$ cat src/rtl/vm_pkg.sv
// rtl/vm_pkg.sv - shared state encoding and coin constants for the vending controller
package vm_pkg;

   typedef enum logic [1:0] {
      ST_IDLE   = 2'd0,
      ST_ACCUM  = 2'd1,
      ST_VEND   = 2'd2,
      ST_CHANGE = 2'd3
   } vm_state_t;

   localparam int HALF_V = 1;
   localparam int ONE_V  = 2;

   // coin inputs decoded as {one, half}
   localparam logic [1:0] COIN_NONE = 2'b00;
   localparam logic [1:0] COIN_HALF = 2'b01;
   localparam logic [1:0] COIN_ONE  = 2'b10;
   localparam logic [1:0] COIN_BOTH = 2'b11;

endpackage

$ cat src/rtl/vm_change_dispenser.sv
// rtl/vm_change_dispenser.sv - pays a loaded amount out as one 1.0 or 0.5 coin pulse per cycle
module vm_change_dispenser
   import vm_pkg::*;
#(
   parameter int CW = 4
) (
   input  logic          sys_clk,
   input  logic          sys_rst,
   input  logic          load,
   input  logic [CW-1:0] amount,
   output logic          coin_one,
   output logic          coin_half,
   output logic [CW-1:0] next_amount,
   output logic          done
);

   logic [CW-1:0] owed;      // still owed, including the coin pulse shown this cycle
   logic [CW-1:0] upcoming;

   always_comb begin
      next_amount = '0;
      if (owed >= CW'(ONE_V))
         next_amount = owed - CW'(ONE_V);
      else if (owed >= CW'(HALF_V))
         next_amount = owed - CW'(HALF_V);
   end

   assign done     = (owed != '0) && (next_amount == '0);
   assign upcoming = load ? amount : next_amount;

   always_ff @(posedge sys_clk or posedge sys_rst) begin
      if (sys_rst) begin
         owed      <= '0;
         coin_one  <= 1'b0;
         coin_half <= 1'b0;
      end else begin
         owed      <= upcoming;
         coin_one  <= (upcoming >= CW'(ONE_V));
         coin_half <= (upcoming == CW'(HALF_V));
      end
   end

endmodule

$ cat src/rtl/vending_machine_param.sv
// rtl/vending_machine_param.sv - credit-counting vending controller with refund, stock and sales count
module vending_machine_param
   import vm_pkg::*;
#(
   parameter int PRICE      = 4,
   parameter int CW         = 4,
   parameter int STOCK_INIT = 8,
   parameter int SW         = 4,
   parameter int SOLD_W     = 8
) (
   input  logic              sys_clk,
   input  logic              sys_rst,
   input  logic              pi_money_half,
   input  logic              pi_money_one,
   input  logic              pi_cancel,
   input  logic              pi_restock,
   output logic              po_cola,
   output logic              po_money_half,
   output logic              po_money_one,
   output logic              po_reject,
   output logic              po_busy,
   output logic              po_empty,
   output logic [CW-1:0]     po_credit,
   output logic [SOLD_W-1:0] po_sold
);

   vm_state_t         state, state_n;
   logic [CW-1:0]     credit, credit_n, coin_v, sum;
   logic [SW-1:0]     stock, stock_n;
   logic [SOLD_W-1:0] sold, sold_n;
   logic              coin_ok, cola_n, reject_n;
   logic              disp_load, disp_done;
   logic [CW-1:0]     disp_amount, disp_next;

   always_comb begin
      coin_v = '0;
      case ({pi_money_one, pi_money_half})
         COIN_HALF:            coin_v = CW'(HALF_V);
         COIN_ONE:             coin_v = CW'(ONE_V);
         COIN_NONE, COIN_BOTH: coin_v = '0;
      endcase
   end

   assign coin_ok = ((state == ST_IDLE) || (state == ST_ACCUM)) && (coin_v != '0) && (stock != '0);
   assign sum     = coin_ok ? credit + coin_v : credit;

   always_comb begin
      state_n     = state;
      credit_n    = credit;
      stock_n     = stock;
      sold_n      = sold;
      cola_n      = 1'b0;
      disp_load   = 1'b0;
      disp_amount = credit;
      reject_n    = (pi_money_half | pi_money_one) & ~coin_ok;
      case (state)
         ST_IDLE, ST_ACCUM: begin
            if (sum >= CW'(PRICE)) begin
               credit_n = sum - CW'(PRICE);
               stock_n  = stock - SW'(1);
               sold_n   = sold + SOLD_W'(1);
               cola_n   = 1'b1;
               state_n  = ST_VEND;
            end else if (pi_cancel && (sum != '0)) begin
               // cancel refunds the sum including a coin arriving on the same edge
               credit_n    = sum;
               disp_load   = 1'b1;
               disp_amount = sum;
               state_n     = ST_CHANGE;
            end else begin
               credit_n = sum;
               state_n  = (sum == '0) ? ST_IDLE : ST_ACCUM;
            end
         end
         ST_VEND: begin
            if (credit != '0) begin
               disp_load   = 1'b1;
               disp_amount = credit;
               state_n     = ST_CHANGE;
            end else begin
               state_n = ST_IDLE;
            end
         end
         ST_CHANGE: begin
            credit_n = disp_next;
            if (disp_done)
               state_n = ST_IDLE;
         end
         default: state_n = ST_IDLE;
      endcase
      if (pi_restock)
         stock_n = SW'(STOCK_INIT);
   end

   always_ff @(posedge sys_clk or posedge sys_rst) begin
      if (sys_rst) begin
         state     <= ST_IDLE;
         credit    <= '0;
         stock     <= SW'(STOCK_INIT);
         sold      <= '0;
         po_cola   <= 1'b0;
         po_reject <= 1'b0;
         po_busy   <= 1'b0;
         po_empty  <= 1'b0;
      end else begin
         state     <= state_n;
         credit    <= credit_n;
         stock     <= stock_n;
         sold      <= sold_n;
         po_cola   <= cola_n;
         po_reject <= reject_n;
         po_busy   <= (state_n == ST_VEND) || (state_n == ST_CHANGE);
         po_empty  <= (stock_n == '0);
      end
   end

   assign po_credit = credit;
   assign po_sold   = sold;

   vm_change_dispenser #(.CW(CW)) u_change (
      .sys_clk     (sys_clk),
      .sys_rst     (sys_rst),
      .load        (disp_load),
      .amount      (disp_amount),
      .coin_one    (po_money_one),
      .coin_half   (po_money_half),
      .next_amount (disp_next),
      .done        (disp_done)
   );

endmodule
$ cat config.mk
export PLATFORM = ihp-sg13g2
export DESIGN_NAME = vending_machine_param
export DESIGN_NICKNAME = d
export VERILOG_FILES = /design/src/rtl/vm_pkg.sv /design/src/rtl/vm_change_dispenser.sv /design/src/rtl/vending_machine_param.sv
export SDC_FILE = /design/constraint.sdc
export NUM_CORES = 1
export LEC_CHECK = 0
export BUFFER_PORTS_ARGS = -buffer_cell sg13g2_buf_2
export CORE_MARGIN = 20
export CORE_UTILIZATION = 60
export CTS_CLUSTER_DIAMETER = 120
export DETAILED_ROUTE_END_ITERATION = 16
export PLACE_DENSITY_LB_ADDON = 0.2
export SYNTH_ARGS = -nofsm -noshare
export SYNTH_HDL_FRONTEND = slang
export SYNTH_SLANG_ARGS = --single-unit
$ cat constraint.sdc
create_clock -name sys_clk -period 3.25 [get_ports sys_clk]
set_input_delay 0.4875 -clock sys_clk [delete_from_list [all_inputs] [get_ports sys_clk]]
set_output_delay 0.4875 -clock sys_clk [all_outputs]
set_load 0.01 [all_outputs]
==> impl_metrics.csv <==
group,metric,value,unit
timing,slew_viol_final,0,
hold_path,min-delay-start,"po_sold[7]",
yosys,muxShareOfSynthArea,2.29,%
critical_path,critical-path-max-stage-delay,310,ps
route,wire_per_inst,24.2,um
global_route,grt_overflow_total,0,
yosys,yosysTopAreaCell,"dfrbpq_1",
timing,drv_fanout,0,
timing,fmax,481,MHz
hold_path,min_path_cells,1,
yosys,synth_warnings,1,
route,vias,1128,
floorplanning,die_y,105,um
timing,period_share,64.0,%
place,dp_hpwl,3430,um
finish,diodes,0,
timing,slew_headroom,86.9,%
timing,setup_viol,0,
power,vdd_drop_max,2.11,mV
status,status,"finished clean",
power,power_leakage,80.9,nW
floorplanning,core,3890,um2
finish,fin_util,72.3,%
floorplanning,io_pins,24,
cts,post_cts_resized,0,
critical_path,path_class,"in2reg",
finish,area_growth,11.1,%
yosys,synth_comb_area_leader,"simple AND/OR/NAND/NOR gates",
cts,clk_latency,200,ps
yosys,synth_seq_cells,27,
critical_path,regToRegEndpoint,"u_change.coin_half",
hold_path,min_to,"po_sold[7]",
timing,final.setup.tns,0,ps
route,first_pass_iters,4,
yosys,yosysTopAreaCellShare,52.3,%
floorplanning,dieArea,11000,um2
yosys,synth_cell_types,29,
critical_path,cp_slowest_cell,"a221oi_1",
critical_path,cp.required,3350,ps
timing,hold_viol_final,0,
cts,cts.root.buffer_cell,"buf_2",
yosys,avgSynthCellArea,17.2,um2
critical_path,reg2reg_slack,1290,ps
place,pre_cts_ws,996,ps
yosys,synth_area,2530,um2
route,metal3_length,1670,um
yosys,synth-compound-area-share,12.2,%
route,viasPerCell,6.30,
timing,fin_skew,9.86,ps
route,drt-initial-drc-count,151,
cts,postCtsSetupBuffers,0,
finish,drive_gt1_share,20.1,%
cts,cts_tree,"done",
route,wl_metal4,194,um
yosys,syn_inst,147,
route,drc,0,
finish,n_fill_cell,188,
power,p_per_area,346,nW/um2
critical_path,critPathLaunchType,"input pin",
floorplanning,row_count,16,
floorplanning,start_util,65.1,%
cts,clk_pin_slew,70,ps
global_route,grt_pass1_wl,6800,um
cts,numClockSinks,27,
finish,mostFrequentLayoutCell,"buf_2",
timing,layout_min_cycle_time,2080,ps
global_route,grt_max_degree,9,
cts,ctsHtreeMaxLevel,2,
critical_path,crit_chain,"buf_2 -> nand3b_1 -> a221oi_1 -> mux2_2 -> or4_1 -> o21ai_1 -> mux2_1 -> and3_1",
run,cap_viol_max_count,0,
global_route,grt_pass1_vias,1106,
floorplanning,dieWidth,105,um
yosys,synth-simple-area-share,22.3,%
place,gp_congestion,0.508,
finish,fin_nets,186,
route,wl,4330,um
timing,fin_ws,1170,ps
global_route,antenna_found_initial,0,
hold_path,min_path_type,"reg2reg",
timing,rsz0062_at_grt,"no",
critical_path,crit_fanout,6,
route,wl_metal2,2460,um
finish,layout_common_cells,"buf_2, dfrbpq_1, o21ai_1",
floorplanning,taps,0,
cts,clock_path_buffers,2,
global_route,grt_usage,5.67,%
yosys,ys_seq_area_share,52.3,%
yosys,synthXorXnorAreaFrac,8.60,%
place,io_buffers,23,
yosys,synthTopCellsByArea,"dfrbpq_1, xnor2_1, o21ai_1",
yosys,syn-num-nets,153,
critical_path,crit-reg2reg-launch,"po_credit[0]",
critical_path,endpoint_kind,"flop",
critical_path,arrival,2180,ps
critical_path,r2r_cells,7,
route,drtAntennaViolNets,0,
cts,cts_hold_buf,0,
timing,worst_pin_slew,329,ps
cts,numCtsBuffers,5,
==> worst max path at each step <==
stage,to,start
CTS,u_change.coin_half,pi_money_half
global placement,u_change.coin_half,pi_money_one
finish,u_change.coin_half,pi_money_half
floorplan,u_change.coin_half,pi_money_one
global route,u_change.coin_half,pi_money_half
detailed placement,u_change.coin_half,pi_money_half
==> power breakdown <==
part | switching (W) | internal (W)
clock network | 0.0000633 | 0.0000319
logic | 0.000161 | 0.000127
registers | 0.0000431 | 0.000548
==> cell families (layout without fill, tap and decap cells) <==
group | count (synthesis) | count (layout)
XOR/XNOR | 15 | 15
buffers and inverters | 10 | 42
AO/OA/AOI/OAI | 32 | 32
multiplexers | 3 | 3
AND/OR/NAND/NOR | 60 | 60
flip-flops | 27 | 27
==> through the flow <==
| step | cells | hold slack (ps) | area [um2] | power [W] |
|---|---|---|---|---|
| finish | 179 | 294 | 2810 | 0.000974 |
| global route | 179 | 303 | 2810 | 0.00102 |
| CTS | 179 | 296 | 2810 | 0.000976 |
| detailed placement | 173 | 274 | 2760 | 0.000887 |
| global placement | 173 | 270 | 2760 | 0.000874 |
| floorplan | 147 | 285 | 2530 | 0.000790 |
==> cells in the mapped netlist, drive strengths merged <==
master,n
a221oi,2
xnor2,11
xor2,4
nand4,2
nand2,13
mux2,3
nor4,1
inv,8
nand3b,1
nand3,2
nor2,10
nor3,5
nor2b,5
buf,2
a21o,2
o21ai,17
and3,4
a21oi,11
or2,2
and4,3
dfrbpq,27
nand2b,8
and2,3
or4,1
==> registers in the layout, indices dropped and copies added, names as in the netlist <==
name / flops
state: 1
u_change.coin_one: 1
po_sold: 8
po_credit: 4
u_change.owed: 4
u_change.coin_half: 1
po_empty: 1
po_reject: 1
po_busy: 1
stock: 4
po_cola: 1
==> cell type report <==
class / count / area, um2 / area share [%]
Timing Repair Buffer: 28 / 245 / 8.71
Inverter: 8 / 45.4 / 1.61
Sequential cell: 27 / 1320 / 47.0
Multi-Input combinational cell: 110 / 1150 / 40.8
Clock buffer: 5 / 45.4 / 1.61
Clock inverter: 1 / 5.44 / 0.194
==> per-layer routing <==
metal,part of all wire [%],track usage (%)
Metal2,57,16.4
Metal3,39,7.34
Metal4,4.5,0.271
Metal5,0,0
==> critical path: cells and delay by family <==
family                 cells  cell delay, ps
and+or+nand+nor            3             480
muxes                      2             520
AOI/OAI and AO/OA          2             600
buffers and inverters      1              90
No activity file was read; power rests on OpenSTA's default activity.
